$ cat src/rtl/vga_pattern_gen_if.sv
// VGA pattern generator pin bundle: mode select in, timing/colour out.
// The generator is the master; the consumer (pins / monitor) is the slave.
interface vga_pattern_gen_if #(
    parameter int CW = 4
);
    logic [1:0]    mode;
    logic          pix_en;
    logic          hsync;
    logic          vsync;
    logic          valid;
    logic [11:0]   hdata;
    logic [11:0]   vdata;
    logic          frame_start;
    logic [CW-1:0] r;
    logic [CW-1:0] g;
    logic [CW-1:0] b;

    modport master (
        input  mode,
        output pix_en, hsync, vsync, valid, hdata, vdata, frame_start, r, g, b
    );

    modport slave (
        output mode,
        input  pix_en, hsync, vsync, valid, hdata, vdata, frame_start, r, g, b
    );
endinterface

$ cat src/rtl/vga_pattern_gen.sv
// Parametrised VGA timing generator with registered test-pattern colour.
// Optional horizontal scrolling of modes 0 and 2 when VGA_PATTERN_SCROLL_EN is defined.
module vga_pattern_gen #(
    parameter int H_ACTIVE = 640,
    parameter int H_FP     = 16,
    parameter int H_SYNC   = 96,
    parameter int H_BP     = 48,
    parameter int V_ACTIVE = 480,
    parameter int V_FP     = 10,
    parameter int V_SYNC   = 2,
    parameter int V_BP     = 33,
    parameter int CLK_DIV  = 4,
    parameter int SYNC_POL = 0,
    parameter int CW       = 4
) (
    input  logic                  clk,
    input  logic                  rst,
    vga_pattern_gen_if.master     vga
);

    localparam int H_TOTAL = H_ACTIVE + H_FP + H_SYNC + H_BP;
    localparam int V_TOTAL = V_ACTIVE + V_FP + V_SYNC + V_BP;
    localparam int DW      = (CLK_DIV > 1) ? $clog2(CLK_DIV) : 1;

    localparam logic [DW-1:0] DIV_LAST = DW'(CLK_DIV - 1);
    localparam logic [11:0]   H_LAST   = 12'(H_TOTAL - 1);
    localparam logic [11:0]   V_LAST   = 12'(V_TOTAL - 1);
    localparam logic [11:0]   H_ACT    = 12'(H_ACTIVE);
    localparam logic [11:0]   V_ACT    = 12'(V_ACTIVE);
    localparam logic [11:0]   HS_START = 12'(H_ACTIVE + H_FP);
    localparam logic [11:0]   HS_END   = 12'(H_ACTIVE + H_FP + H_SYNC);
    localparam logic [11:0]   VS_START = 12'(V_ACTIVE + V_FP);
    localparam logic [11:0]   VS_END   = 12'(V_ACTIVE + V_FP + V_SYNC);
    localparam logic          SYNC_ON  = (SYNC_POL != 0);

    logic [DW-1:0] div_cnt;
    logic [11:0]   h;
    logic [11:0]   v;
    logic [1:0]    mode_q;
    logic          pix_en;

    logic          line_end;
    logic          frame_end;
    logic          origin;
    logic          active;
    logic          hs_on;
    logic          vs_on;
    logic [1:0]    mode_cur;
    logic [2:0]    bar;
    logic [2:0]    bar_col;
    logic [CW-1:0] x_grad;
    logic          x_chk;
    logic [CW-1:0] r_nxt;
    logic [CW-1:0] g_nxt;
    logic [CW-1:0] b_nxt;

    // With CLK_DIV=1 the counter never leaves 0, so pix_en is constantly high.
    assign pix_en     = (div_cnt == DIV_LAST);
    assign vga.pix_en = pix_en;

`ifdef VGA_PATTERN_SCROLL_EN
    logic [7:0] fc;
    logic [9:0] x_sum;

    // Only the low 10 bits of the scrolled coordinate feed the patterns.
    assign x_sum  = h[9:0] + {2'b00, fc};
    assign x_grad = x_sum[9:10-CW];
    assign x_chk  = x_sum[5];

    // Frame counter advancing on every frame wrap, wrapping naturally at 255.
    always_ff @(posedge clk) begin
        if (rst) begin
            fc <= 8'd0;
        end else if (pix_en && frame_end) begin
            fc <= fc + 8'd1;
        end
    end
`else
    assign x_grad = h[9:10-CW];
    assign x_chk  = h[5];
`endif

    // Pixel clock-enable divider.
    always_ff @(posedge clk) begin
        if (rst) begin
            div_cnt <= '0;
        end else if (pix_en) begin
            div_cnt <= '0;
        end else begin
            div_cnt <= div_cnt + DW'(1);
        end
    end

    // Raster counters and frame-aligned mode latch.
    always_ff @(posedge clk) begin
        if (rst) begin
            h      <= 12'd0;
            v      <= 12'd0;
            mode_q <= 2'd0;
        end else if (pix_en) begin
            h <= line_end ? 12'd0 : h + 12'd1;
            if (line_end) begin
                v <= frame_end ? 12'd0 : v + 12'd1;
            end
            if (origin) begin
                mode_q <= vga.mode;
            end
        end
    end

    // Decode the current raster position into sync, blanking and colour.
    always_comb begin
        line_end  = (h == H_LAST);
        frame_end = line_end && (v == V_LAST);
        origin    = (h == 12'd0) && (v == 12'd0);
        active    = (h < H_ACT) && (v < V_ACT);
        hs_on     = (h >= HS_START) && (h < HS_END);
        vs_on     = (v >= VS_START) && (v < VS_END);
        // Pixel (0,0) already uses the mode being latched on this strobe.
        mode_cur  = origin ? vga.mode : mode_q;

        bar = 3'd0;
        for (int i = 1; i < 8; i++) begin
            if (h >= 12'(i * (H_ACTIVE / 8))) begin
                bar = bar + 3'd1;
            end
        end
        bar_col = 3'd7 - bar;

        r_nxt = '0;
        g_nxt = '0;
        b_nxt = '0;
        if (active) begin
            case (mode_cur)
                2'd0: begin
                    r_nxt = x_grad;
                    g_nxt = v[9:10-CW];
                    b_nxt = v[9:10-CW];
                end
                2'd1: begin
                    r_nxt = bar_col[2] ? {CW{1'b1}} : '0;
                    g_nxt = bar_col[1] ? {CW{1'b1}} : '0;
                    b_nxt = bar_col[0] ? {CW{1'b1}} : '0;
                end
                2'd2: begin
                    r_nxt = (x_chk ^ v[5]) ? {CW{1'b1}} : '0;
                    g_nxt = (x_chk ^ v[5]) ? {CW{1'b1}} : '0;
                    b_nxt = (x_chk ^ v[5]) ? {CW{1'b1}} : '0;
                end
                default: begin
                    r_nxt = {CW{1'b1}};
                    g_nxt = {CW{1'b1}};
                    b_nxt = {CW{1'b1}};
                end
            endcase
        end
    end

    // Output registers: one pixel period behind the counters, all aligned.
    always_ff @(posedge clk) begin
        if (rst) begin
            vga.hsync       <= ~SYNC_ON;
            vga.vsync       <= ~SYNC_ON;
            vga.valid       <= 1'b0;
            vga.hdata       <= 12'd0;
            vga.vdata       <= 12'd0;
            vga.frame_start <= 1'b0;
            vga.r           <= '0;
            vga.g           <= '0;
            vga.b           <= '0;
        end else if (pix_en) begin
            vga.hsync       <= hs_on ? SYNC_ON : ~SYNC_ON;
            vga.vsync       <= vs_on ? SYNC_ON : ~SYNC_ON;
            vga.valid       <= active;
            vga.hdata       <= h;
            vga.vdata       <= v;
            vga.frame_start <= origin;
            vga.r           <= r_nxt;
            vga.g           <= g_nxt;
            vga.b           <= b_nxt;
        end
    end

endmodule
$ cat src/flat_wrapper.sv
// flat-port wrapper written by rule: the top's interface ports become plain ports
module vga_pattern_gen_flat 
#(
    parameter int H_ACTIVE = 640,
    parameter int H_FP     = 16,
    parameter int H_SYNC   = 96,
    parameter int H_BP     = 48,
    parameter int V_ACTIVE = 480,
    parameter int V_FP     = 10,
    parameter int V_SYNC   = 2,
    parameter int V_BP     = 33,
    parameter int CLK_DIV  = 4,
    parameter int SYNC_POL = 0,
    parameter int CW       = 4
)
  (clk, rst, vga_mode, vga_pix_en, vga_hsync, vga_vsync, vga_valid, vga_hdata, vga_vdata, vga_frame_start, vga_r, vga_g, vga_b);
  vga_pattern_gen_if #(.CW(CW)) vga_i ();
  input  logic clk;
  input  logic rst;
  input wire logic [$bits(vga_i.mode)-1:0] vga_mode;
  output wire logic [$bits(vga_i.pix_en)-1:0] vga_pix_en;
  output wire logic [$bits(vga_i.hsync)-1:0] vga_hsync;
  output wire logic [$bits(vga_i.vsync)-1:0] vga_vsync;
  output wire logic [$bits(vga_i.valid)-1:0] vga_valid;
  output wire logic [$bits(vga_i.hdata)-1:0] vga_hdata;
  output wire logic [$bits(vga_i.vdata)-1:0] vga_vdata;
  output wire logic [$bits(vga_i.frame_start)-1:0] vga_frame_start;
  output wire logic [$bits(vga_i.r)-1:0] vga_r;
  output wire logic [$bits(vga_i.g)-1:0] vga_g;
  output wire logic [$bits(vga_i.b)-1:0] vga_b;
  assign vga_i.mode = vga_mode;
  assign vga_pix_en = vga_i.pix_en;
  assign vga_hsync = vga_i.hsync;
  assign vga_vsync = vga_i.vsync;
  assign vga_valid = vga_i.valid;
  assign vga_hdata = vga_i.hdata;
  assign vga_vdata = vga_i.vdata;
  assign vga_frame_start = vga_i.frame_start;
  assign vga_r = vga_i.r;
  assign vga_g = vga_i.g;
  assign vga_b = vga_i.b;
  vga_pattern_gen #(.H_ACTIVE(H_ACTIVE), .H_FP(H_FP), .H_SYNC(H_SYNC), .H_BP(H_BP), .V_ACTIVE(V_ACTIVE), .V_FP(V_FP), .V_SYNC(V_SYNC), .V_BP(V_BP), .CLK_DIV(CLK_DIV), .SYNC_POL(SYNC_POL), .CW(CW)) u_core (.clk(clk), .rst(rst), .vga(vga_i));
endmodule
$ cat config.mk
export PLATFORM = asap7
export DESIGN_NAME = vga_pattern_gen_flat
export DESIGN_NICKNAME = d
export VERILOG_FILES = /design/src/rtl/vga_pattern_gen_if.sv /design/src/rtl/vga_pattern_gen.sv /design/src/flat_wrapper.sv
export SDC_FILE = /design/constraint.sdc
export NUM_CORES = 1
export LEC_CHECK = 0
export BUFFER_PORTS_ARGS = -buffer_cell BUFx3_ASAP7_75t_R
export CORE_MARGIN = 1
export CORE_UTILIZATION = 50
export CORNER = WC
export CTS_BUF_LIST = BUFx8_ASAP7_75t_R
export DETAILED_ROUTE_END_ITERATION = 7
export GPL_TIMING_DRIVEN = 0
export PLACE_DENSITY = 0.7
export SLEW_MARGIN = 20
export SYNTH_ARGS = -nofsm -noshare
export SYNTH_HDL_FRONTEND = slang
export SYNTH_SLANG_ARGS = --single-unit
$ cat constraint.sdc
# times in ps, capacitances in fF
create_clock -name clk -period 1461 [get_ports clk]
set_input_delay 146.1 -clock clk [delete_from_list [all_inputs] [get_ports clk]]
set_output_delay 146.1 -clock clk [all_outputs]
set_load 1 [all_outputs]
# After elaboration in Yosys (flattened, before gate mapping)
# Index checks and enable logic that the tools add are counted.
# classes
mux,22
bitwise_logic,1
n_lt_le_gt_ge,13
n_addsub,10
n_reduce_logical,10
n_eq_ne,5
# op_table
cell,n
>= comparator 12 x 9 -> 1 bit (second input constant),4
one-hot mux 4 bit (3 select lines),3
two-way mux 4 bit,7
adder 12 x 1 -> 12 bit (second input constant),2
equality test 12 x 10 -> 1 bit (second input constant),2
>= comparator 12 x 10 -> 1 bit (second input constant),2
>= comparator 12 x 8 -> 1 bit (second input constant),2
logical NOT 12 bit,2
less-than comparator 12 x 10 -> 1 bit (second input constant),2
less-than comparator 12 x 9 -> 1 bit (second input constant),2
two-way mux 12 bit,2
two-way mux 3 bit,6
adder 3 x 1 -> 3 bit (second input constant),5
>= comparator 12 x 7 -> 1 bit (second input constant),1
logical AND 1 bit,5
equality test 2 bit (second input constant),2
two-way mux 1 bit,3
subtractor 3 bit (first input constant),1
adder 1 x 1 -> 2 bit (second input constant),1
adder 2 x 1 -> 2 bit (second input constant),1
equality test 2 x 1 -> 1 bit (second input constant),1
logical NOT 2 bit,1
two-way mux 2 bit,1
AND reduction 2 bit,1
other kinds (2),2
# word_totals
word_cells,74
output_inout_bits,41
ff_bits,68

# Logic depth before layout (Yosys ltp)
# Gate-level depths: netlist of run 1.
# logic_depth
depth_word,18
ltp_mapped,8
depth_no_buf,6

# Worst setup path after synthesis of run 1
# Ideal clock, no wire load.
# synth_timing
path_kind,flip-flop to flip-flop
start,register u_core.h[1]
end,register u_core.v[11]
path_stages_with_launch,7
arrival_ps,502.3
setup_ps,27.6
period_less_slack_ps,529.9
required_time_ps,1433.4
slack_ps,931.1
cell_sequence,DFFHQNx1 -> OR5x1 -> OR3x1 -> OR4x1 -> OR4x1 -> XOR2x2 -> AND2x4
# synth_between
elab_chain_cells,3
elab_cells_between_ends,4
classes_between,1 x eq/ne; 1 x mux; 2 x reduce/logical
# synth_rtl
element,line,rtl
start: declaration,vga_pattern_gen.sv:37,logic [11:0] h;
start signal: assignment,vga_pattern_gen.sv:101,h <= line_end ? 12'd0 : h + 12'd1;
equality test 12 x 10 -> 1 bit *,vga_pattern_gen.sv:113,line_end = (h == H_LAST);
logical AND 1 bit,vga_pattern_gen.sv:114,frame_end = line_end && (v == V_LAST);
two-way mux 12 bit,vga_pattern_gen.sv:103,v <= frame_end ? 12'd0 : v + 12'd1;
end signal: assignment,vga_pattern_gen.sv:103,
end: declaration,vga_pattern_gen.sv:38,logic [11:0] v;
# Mark *: on every way between the ends. The rest lies on a longest branch, timed or not.
# A chain may end at the register's enable or synchronous reset.

# Worst setup path after layout of run 1
# layout_timing
start,register u_core.div_cnt[0]
end,output port vga_pix_en
# layout_between
elab_chain_cells,1
# layout_rtl
element,line,rtl
start: declaration,vga_pattern_gen.sv:36,logic [DW-1:0] div_cnt;
start signal: assignment,vga_pattern_gen.sv:90,div_cnt <= div_cnt + DW'(1);
equality test 2 bit,vga_pattern_gen.sv:58,assign pix_en = (div_cnt == DIV_LAST);
end: declaration,flat_wrapper.sv:21,output wire logic [$bits(vga_i.pix_en)-1:0] vga_pix_en;
# No other way between the ends.

==> results.tsv, run 1 <==
metric	value	unit
status	completed	
post-synthesis net count	421	
clock latency on the worst-skew pair	75	ps
Final Routed Wirelength	991	um
drt first pass iters	4	
peak supply drop	632	uV
dpl cells	532	
Layout area overhead	15.5	%
final core area utilization	60.2	%
endpoint class of the critical path	output pin	
Hold WC Path Type	flip-flop to flip-flop	
via count	3713	
Site Rows	36	
starting density of the core	52.1	%
DR vias/cell	6.78	
All-Layer GR Usage	8.36	%
antenna cells	0	
Cells after Synth	417	
die height	12.1	um
WP data required	1315	ps
# clock sinks	68	
pwr/cell area	1560	nW/um^2
crit path launch type	flip-flop	
count leader, synth	DFFHQNx1	
post-route ant nets	0	
vias in the first global route	3293	
Die W	12.1	um
DP Wirelength	749	um
maxcap violations	0	
GP Congestion	0.578	
FMAX	1610	MHz
Async S/R FF share, synth	0	%
CTS tree	done	
WL/cell	1.81	um
Hold EP	u_core.vga.r[3]$_SDFFE_PP0P_	
maximum clock path buffer count	2	
post-synthesis register bit count	68	
register area share after synthesis	39.2	%
largest net degree at the start of global routing	12	
Slew HR	63.9	%
r2r endpoint	u_core.v[11]$_SDFFE_PP0P_	
I/O pins	45	
Yosys top cell by area	DFFHQNx1	
Die ar.	145	um^2
Hold Startpoint	u_core.vga.r[3]$_SDFFE_PP0P_	
endpoints failing setup	0	
CP arrival	474	ps
ys flop type	DFFHQNx1	
# fillers	546	
drc violations	0	
Tightest Pin Transition	116	ps
grt ovf	0	
setup bufs post-CTS	0	
clk_skew	4.14	ps
H-Tree Depth	3	
first-pass GRT wire length	1570	um
hold buffers post-CTS	0	
Tmin final	620	ps
Critical Path Fanout Max	10	
Port Buffer Count	43	
ratio of cells with drive above 1 in the final layout	39.7	%
Reg2Reg Launch Point	u_core.h[1]$_SDFFE_PP0P_	
FF-to-FF path depth	6	
final hold vios	0	
area of the mapped netlist	50.5	um^2
Setup CP Type	flip-flop to output pin	
RSZ-0062 raised after global routing	false	
setup TNS	0	ps
Yosys cell types	29	
hold slack final	75.8	ps
P_leak	0.895	uW
post-synth top area share	39.2	%
CORE AREA	97.1	um^2
Syn Area/Cell	0.121	um^2
CP startpoint	u_core.div_cnt[0]$_SDFF_PP0_	
Synth area leaders	DFFHQNx1 (39%), BUFx2 (7.4%), NAND2x1 (6.7%)	
Yosys warnings	1	
final worst-path cycle share	42.4	%
nets@finish	475	
setup slack, reg-to-reg	901	ps
Root Buffer	BUFx8	
Inserted Clock Buffers	9	
max-slew violations	0	
Resize count post-CTS	0	
worst hold stages	1	
Reg clk slew, reported paths	22	ps
Synth top cells by count	DFFHQNx1 (68), INVx1 (58), BUFx2 (51), NAND2x1 (39), AND3x1 (32)	
starting DRC count in detailed routing	90	
Final Non-Filler Cells	548	
report_power, final:
part           total, uW  switching, uW  internal [uW]
sequential          46.6          0.685           45.8
combinational       11.4           5.00           5.71
clock               33.0           15.6           17.4
total               91.1           21.3           68.9
critical path: stages, from the launching register on:
cell and delay [ps]:
DFFHQNx1 99, OR2x2 45, BUFx2 47, INVx1 35, BUFx2 66, BUFx2 66, BUFx3 38
flip-flops by register name, summed over array words and instances, names as in the netlist:
signal and count:
u_core.vga.g 4, u_core.h 12, u_core.vga.hdata 12, u_core.v 12
u_core.vga.b 4, u_core.div_cnt 2, u_core.vga.valid 1, u_core.vga.vdata 12
u_core.vga.hsync 1, u_core.vga.vsync 1, u_core.mode_q 2, u_core.vga.r 4
u_core.vga.frame_start 1
final cells by class:
type | count | area (um^2) | area share, %
clock inverter | 7 | 0.423 | 0.724
buffer | 51 | 3.72 | 6.37
tap | 72 | 2.10 | 3.59
sequential | 68 | 19.8 | 33.9
inverter | 58 | 2.54 | 4.34
clock buffer | 9 | 1.57 | 2.70
multi-input combinational | 240 | 24.5 | 41.9
timing repair buffer | 43 | 3.76 | 6.44
placed cells by master, fill, tap and decap left out, types with 12 or more instances in the layout:
master	Yosys	routed
AND3x1	32	32
AND2x2	22	22
NAND2x1	39	39
OA211x2	26	26
BUFx3	0	43
OA21x2	12	12
BUFx2	51	51
INVx1	58	60
DFFHQNx1	68	68
AO21x1	12	12
OR3x1	18	18
metrics by stage:
stage	area [um^2]	total power (uW)	setup slack [ps]
global placement	56.4	59.4	900
finish	58.4	91.1	841
detailed placement	56.4	59.5	897
floorplan	50.5	56.5	931
CTS	58.4	91.6	841
global route	58.4	93.8	822
worst max path at each step:
| stage | endpoint | slack (ps) | depth (start not counted) |
|---|---|---|---|
| global route | vga_pix_en | 822 | 6 |
| floorplan | u_core.v[11]$_SDFFE_PP0P_ | 931 | 6 |
| global placement | u_core.v[11]$_SDFFE_PP0P_ | 900 | 6 |
| CTS | vga_pix_en | 841 | 6 |
| detailed placement | u_core.v[11]$_SDFFE_PP0P_ | 897 | 6 |
| finish | vga_pix_en | 841 | 6 |
per-layer routing:
metal  wire length, um  track usage, %  vias up
M1                   -               -     1478
M6                   0               0        0
M2                 412            20.1     1954
M3                 452            15.5      242
M4                  93            2.14       39
M7                   0               0        -
M5                  33            3.20        0
cells by family (layout without fill, tap and decap cells):
group / after synthesis / in the layout / share of synthesized area, %
buffers and inverters: 109 / 168 / 12.4
AO/OA/AOI/OAI: 71 / 71 / 15.9
XOR/XNOR: 12 / 12 / 3.84
flip-flops: 68 / 68 / 39.2
AND/OR/NAND/NOR: 157 / 157 / 28.6
No activity file was read; power rests on OpenSTA's default activity.
==> run 2, diff against run 1 <==
--- a/config.mk
+++ b/config.mk
@@ -5,6 +5,7 @@
 export SDC_FILE = /design/constraint.sdc
 export NUM_CORES = 1
 export LEC_CHECK = 0
+export ABC_AREA = 1
 export BUFFER_PORTS_ARGS = -buffer_cell BUFx3_ASAP7_75t_R
 export CORE_MARGIN = 1
 export CORE_UTILIZATION = 50
@@ -12,7 +13,7 @@
 export CTS_BUF_LIST = BUFx8_ASAP7_75t_R
 export DETAILED_ROUTE_END_ITERATION = 7
 export GPL_TIMING_DRIVEN = 0
-export PLACE_DENSITY = 0.7
+export PLACE_DENSITY = 0.69
 export SLEW_MARGIN = 20
 export SYNTH_ARGS = -nofsm -noshare
 export SYNTH_HDL_FRONTEND = slang
==> constraint.sdc (replaced) <==
# times in ps, capacitances in fF
create_clock -name clk -period 630 [get_ports clk]
set_input_delay 63 -clock clk [delete_from_list [all_inputs] [get_ports clk]]
set_output_delay 63 -clock clk [all_outputs]
set_load 1 [all_outputs]
==> run 2 against run 1 <==
Highest routed layer unchanged. Core utilization decreased by 2.2 points. Routed wire length increased by 5.8%. Synthesized cell count up 9.6%. Clock skew increased by 0.52 ps. Synthesized area increased by 11%. Sequential share of layout area shrank 3.2 points. Register-to-register slack lost 770 ps.
==> results.tsv, run 2 <==
metric	value	unit
Yosys cell types	36	
maximum clock path buffer count	2	
endpoints failing setup	0	
DP Wirelength	819	um
WP data required	685	ps
Seq. cell area	19.8	um^2
Tmin final	495	ps
Critical Path Fanout Max	6	
Slew HR	54.8	%
setup bufs post-CTS	0	
All-Layer GR Usage	8.31	%
Cells after Synth	457	
starting density of the core	50.5	%
WL/cell	1.76	um
clk_skew	4.66	ps
Synth area leaders	DFFHQNx1 (35%), NOR2x1 (7.6%), INVx1 (6.4%)	
# fillers	615	
Reg2Reg Launch Point	u_core.h[6]$_SDFFE_PP0P_	
Setup CP Type	flip-flop to flip-flop	
Port Buffer Count	43	
nets@finish	515	
Root Buffer	BUFx8	
final worst-path cycle share	78.5	%
Die ar.	159	um^2
RSZ-0062 raised after global routing	false	
most common cell after layout, fill and taps aside	INVx1	
status	completed	
post-route ant nets	0	
Resize count post-CTS	0	
FMAX	2020	MHz
P_leak	0.948	uW
antenna cells	0	
final core area utilization	58.0	%
peak supply drop	1960	uV
Final Routed Wirelength	1050	um
register area share after synthesis	35.2	%
first-pass GRT wire length	1700	um
Inserted Clock Buffers	9	
Hold Startpoint	vga_mode[0]	
Site Rows	39	
Synth top cells by count	INVx1 (82), DFFHQNx1 (68), NOR2x1 (49), NAND2x1 (40), OAI21x1 (28)	
ys flop type	DFFHQNx1	
drt first pass iters	4	
Yosys warnings	1	
grt ovf	0	
hold buffers post-CTS	0	
vias in the first global route	3550	
setup TNS	0	ps
largest net degree at the start of global routing	13	
H-Tree Depth	3	
via count	3832	
CP arrival	550	ps
Die W	12.6	um
final hold vios	0	
CORE AREA	111	um^2
Layout area overhead	14.7	%
pwr/cell area	3190	nW/um^2
count leader, synth	INVx1	
post-synthesis register bit count	68	
multi-input combinational cell area	30.3	um^2
I/O pins	45	
# clock sinks	68	
GP Congestion	0.567	
post-synth top area share	35.2	%
starting DRC count in detailed routing	84	
crit path launch type	flip-flop	
maxcap violations	0	
CTS tree	done	
clock latency on the worst-skew pair	76	ps
max-slew violations	0	
CP startpoint	u_core.h[6]$_SDFFE_PP0P_	
most frequent cells in the layout	INVx1 (83), DFFHQNx1 (68), NOR2x1 (49)	
ratio of cells with drive above 1 in the final layout	30.4	%
Syn Area/Cell	0.123	um^2
Yosys top cell by area	DFFHQNx1	
Tightest Pin Transition	145	ps
die height	12.6	um
Hold WC Path Type	input pin to flip-flop	
Reg clk slew, reported paths	23	ps
DR vias/cell	6.45	
drc violations	0	
Async S/R FF share, synth	0	%
area of the mapped netlist	56.3	um^2
endpoint class of the critical path	flip-flop	
post-synthesis net count	461	
==> run 2: cell families after synthesis <==
kind of cell    count (synthesis)  share of synthesized area, %
flops                          68                          35.2
buf+inv                       108                          10.9
compound gates                104                          21.3
xor+xnor                        5                          1.42
simple gates                  172                          31.2
==> run 2: layer usage <==
layer / GRT usage [%] / share of wire [%] / wire length [um]
M2: 19.1 / 42 / 441
M3: 16.3 / 49 / 509
M4: 2.42 / 6.1 / 64
M5: 2.83 / 3.1 / 32
M6: 0 / 0 / 0
M7: 0 / 0 / 0
==> run 2: path summary, 6_finish.rpt <==
kind	to	slack [ps]	cells after the start
min reg2reg	u_core.vga.vdata[5]$_SDFFE_PP0P_	77	1
min	u_core.mode_q[0]$_SDFFE_PP0P_	24	2
max reg2reg	u_core.vga.g[0]$_SDFFE_PP0P_	135	11
max	u_core.vga.g[0]$_SDFFE_PP0P_	135	11
==> run 2: power by group <==
part / total [uW] / switching (uW) / internal (uW)
sequential: 104 / 0.759 / 103
combinational: 17.6 / 11.0 / 5.86
clock: 84.9 / 39.5 / 45.4
total: 206 / 51.2 / 154
==> run 2: cell type report <==
type | instances | area share, %
Tap cell | 78 | 3.52
Sequential cell | 68 | 30.7
Buffer | 20 | 3.36
Inverter | 88 | 6.16
Clock buffer | 10 | 2.71
Multi-Input combinational cell | 281 | 47.0
Clock inverter | 6 | 0.745
Timing Repair Buffer | 43 | 5.82
==> run 2: critical path: stages (launching register included) <==
cell	delay, ps
DFFHQNx1	119
NAND2x2	60
NOR2x1	39
NAND2x2	28
NOR2x2	27
INVx2	20
OAI21x1	20
NAND2x2	29
NAND2x1	27
OAI21x1	49
OAI21x1	33
NAND2x2	19
==> run 2: through the flow <==
step	std cells	setup slack (ps)	hold slack, ps	instance area [um^2]	power [uW]
global route	594	119	19.4	64.6	212
CTS	594	137	22.1	64.6	208
detailed placement	578	135	77.7	62.4	125
floorplan	457	177	74.5	56.3	121
global placement	578	137	77.1	62.4	125
finish	594	135	23.7	64.6	206
==> run 3, diff against run 2 <==
--- a/config.mk
+++ b/config.mk
@@ -5,7 +5,7 @@
 export SDC_FILE = /design/constraint.sdc
 export NUM_CORES = 1
 export LEC_CHECK = 0
-export ABC_AREA = 1
+export ABC_AREA = 0
 export BUFFER_PORTS_ARGS = -buffer_cell BUFx3_ASAP7_75t_R
 export CORE_MARGIN = 1
 export CORE_UTILIZATION = 50
@@ -13,7 +13,7 @@
 export CTS_BUF_LIST = BUFx8_ASAP7_75t_R
 export DETAILED_ROUTE_END_ITERATION = 7
 export GPL_TIMING_DRIVEN = 0
-export PLACE_DENSITY = 0.69
+export PLACE_DENSITY = 0.7
 export SLEW_MARGIN = 20
 export SYNTH_ARGS = -nofsm -noshare
 export SYNTH_HDL_FRONTEND = slang
==> constraint.sdc (replaced) <==
# times in ps, capacitances in fF
create_clock -name clk -period 460 [get_ports clk]
set_input_delay 46 -clock clk [delete_from_list [all_inputs] [get_ports clk]]
set_output_delay 46 -clock clk [all_outputs]
set_load 1 [all_outputs]
==> run 3 against run 2 <==
The flow now finishes with violations (negative setup slack). Core utilization increased by 3.9 points. Critical endpoint is now u_core.v[11]$_SDFFE_PP0P_. Critical path depth decreased by 5. Cell area decreased by 7.0%. Hold slack got worse by 11 ps. Sequential cell count unchanged.
==> results.tsv, run 3 (synthesis gave the netlist of run 1 again) <==
metric	value	unit
Hold WC Path Type	input pin to flip-flop	
Critical Path Fanout Max	3	
CP arrival	522	ps
Setup CP Type	flip-flop to flip-flop	
cell mode on critical path	OR4x1	
endpoint class of the critical path	flip-flop	
WL/cell	1.76	um
via count	3710	
drt first pass iters	4	
starting DRC count in detailed routing	106	
# clock sinks	68	
maxcap violations	0	
violated checks	negative setup slack	
Critical path buffers and inverters	0	
largest net degree at the start of global routing	20	
final core area utilization	61.8	%
final worst-path cycle share	101	%
most frequent cells in the layout	DFFHQNx1 (68), BUFx2 (63), INVx1 (58)	
Root Buffer	BUFx8	
Critical Path, Cell by Cell	OR5x1, OR3x2, OR4x1, OR4x1, XOR2x2, AND2x4	
DP Area	56.4	um^2
ratio of cells with drive above 1 in the final layout	42.6	%
status	complete, but fails checks	
clk_skew	4.30	ps
Inserted Clock Buffers	9	
Final Routed Wirelength	993	um
most common cell after layout, fill and taps aside	DFFHQNx1	
peak supply drop	2600	uV
GP Congestion	0.580	
Crit path largest cell delay	86	ps
Top delay family on crit path	simple AND/OR/NAND/NOR gates	
crit path launch type	flip-flop	
WP data required	517	ps
CORE AREA	97.1	um^2
Layout area overhead	18.8	%
design area	60.0	um^2
maximum clock path buffer count	2	
I/O pins	45	
first-pass GRT wire length	1600	um
clock latency on the worst-skew pair	75	ps
Tightest Pin Transition	128	ps
grt M3 use	16.7	%
CTS tree	done	
nets@finish	492	
P_leak	0.931	uW
Die ar.	145	um^2
Reg clk slew, reported paths	22	ps
Slew HR	59.9	%
Die W	12.1	um
DP Wirelength	739	um
DR vias/cell	6.57	
setup ws final	-4.97	ps
GR Layer Usage M4	1.98	%
FMAX	2150	MHz
global routing's busiest layer	M2	
setup TNS	-4.97	ps
grt ovf	0	
hold buffers post-CTS	0	
antenna cells	0	
slowest stage cell, crit path	DFFHQNx1	
final hold vios	0	
max-slew violations	0	
vias in the first global route	3440	
endpoints failing setup	1	
post-route ant nets	0	
Site Rows	36	
starting density of the core	52.1	%
die height	12.1	um
grt M2 use	19.6	%
DP Worst Slack	-99.0	ps
H-Tree Depth	3	
pwr/cell area	4980	nW/um^2
Tmin final	465	ps
RSZ-0062 raised after global routing	true	
All-Layer GR Usage	8.50	%
Port Buffer Count	43	
drc violations	0	
[run 3: cell types whose count changed in the layout (fill, tap and decap cells not counted), sizes merged, moves of 9 or more]
cell	change
BUF	+49
OA21	-9
OR3	+15
AND3	+16
INV	-31
OA211	+24
NAND2	-21
OAI21	-21
NOR2	-44
AO22	-19
[run 3: final timing paths]
path,from,end,slack (ps),depth (start not counted)
worst min-delay path,rst,u_core.vga.hdata[0]$_SDFFE_PP0P_,13,2
worst max register to register,u_core.div_cnt[0]$_SDFF_PP0_,u_core.v[11]$_SDFFE_PP0P_,-5,6
worst min register to register,u_core.vga.valid$_SDFFE_PP0P_,u_core.vga.valid$_SDFFE_PP0P_,77,1
worst max-delay path,u_core.div_cnt[0]$_SDFF_PP0_,u_core.v[11]$_SDFFE_PP0P_,-5,6
[run 3: per-stage QoR]
| step | power (uW) | hold WS [ps] | instances |
|---|---|---|---|
| after floorplan | 178 | 74.3 | 417 |
| after global placement | 187 | 76.2 | 532 |
| after detailed placement | 187 | 77.4 | 532 |
| after CTS | 300 | 10.9 | 562 |
| after global routing | 307 | 10.6 | 565 |
| final | 299 | 12.8 | 565 |
[run 3: power breakdown]
group / internal (uW) / switching, uW
Combinational: 18.7 / 16.4
Clock: 65.9 / 49.8
Sequential: 145 / 1.86
[run 3: what timing repair did]
action,in CTS,in global routing
pin swaps,4,10
setup buffers,15,3
resized for setup,4,3
setup endpoints to repair,14,17
[run 3: layer usage]
metal / vias to the layer above / wire (um)
M3: 188 / 478
M1: 1512 / -
M4: 42 / 82
M6: 0 / 0
M5: 0 / 32
M7: - / 0
M2: 1968 / 401
[run 3: area by class of cell]
class | count | area, um^2
Fill cell | 559 | 37.1
Multi-Input combinational cell | 240 | 24.5
Sequential cell | 68 | 19.8
Timing Repair Buffer | 61 | 5.12
Buffer | 50 | 3.70
Inverter | 58 | 2.55
Tap cell | 72 | 2.10
Clock buffer | 11 | 1.92
Clock inverter | 5 | 0.321
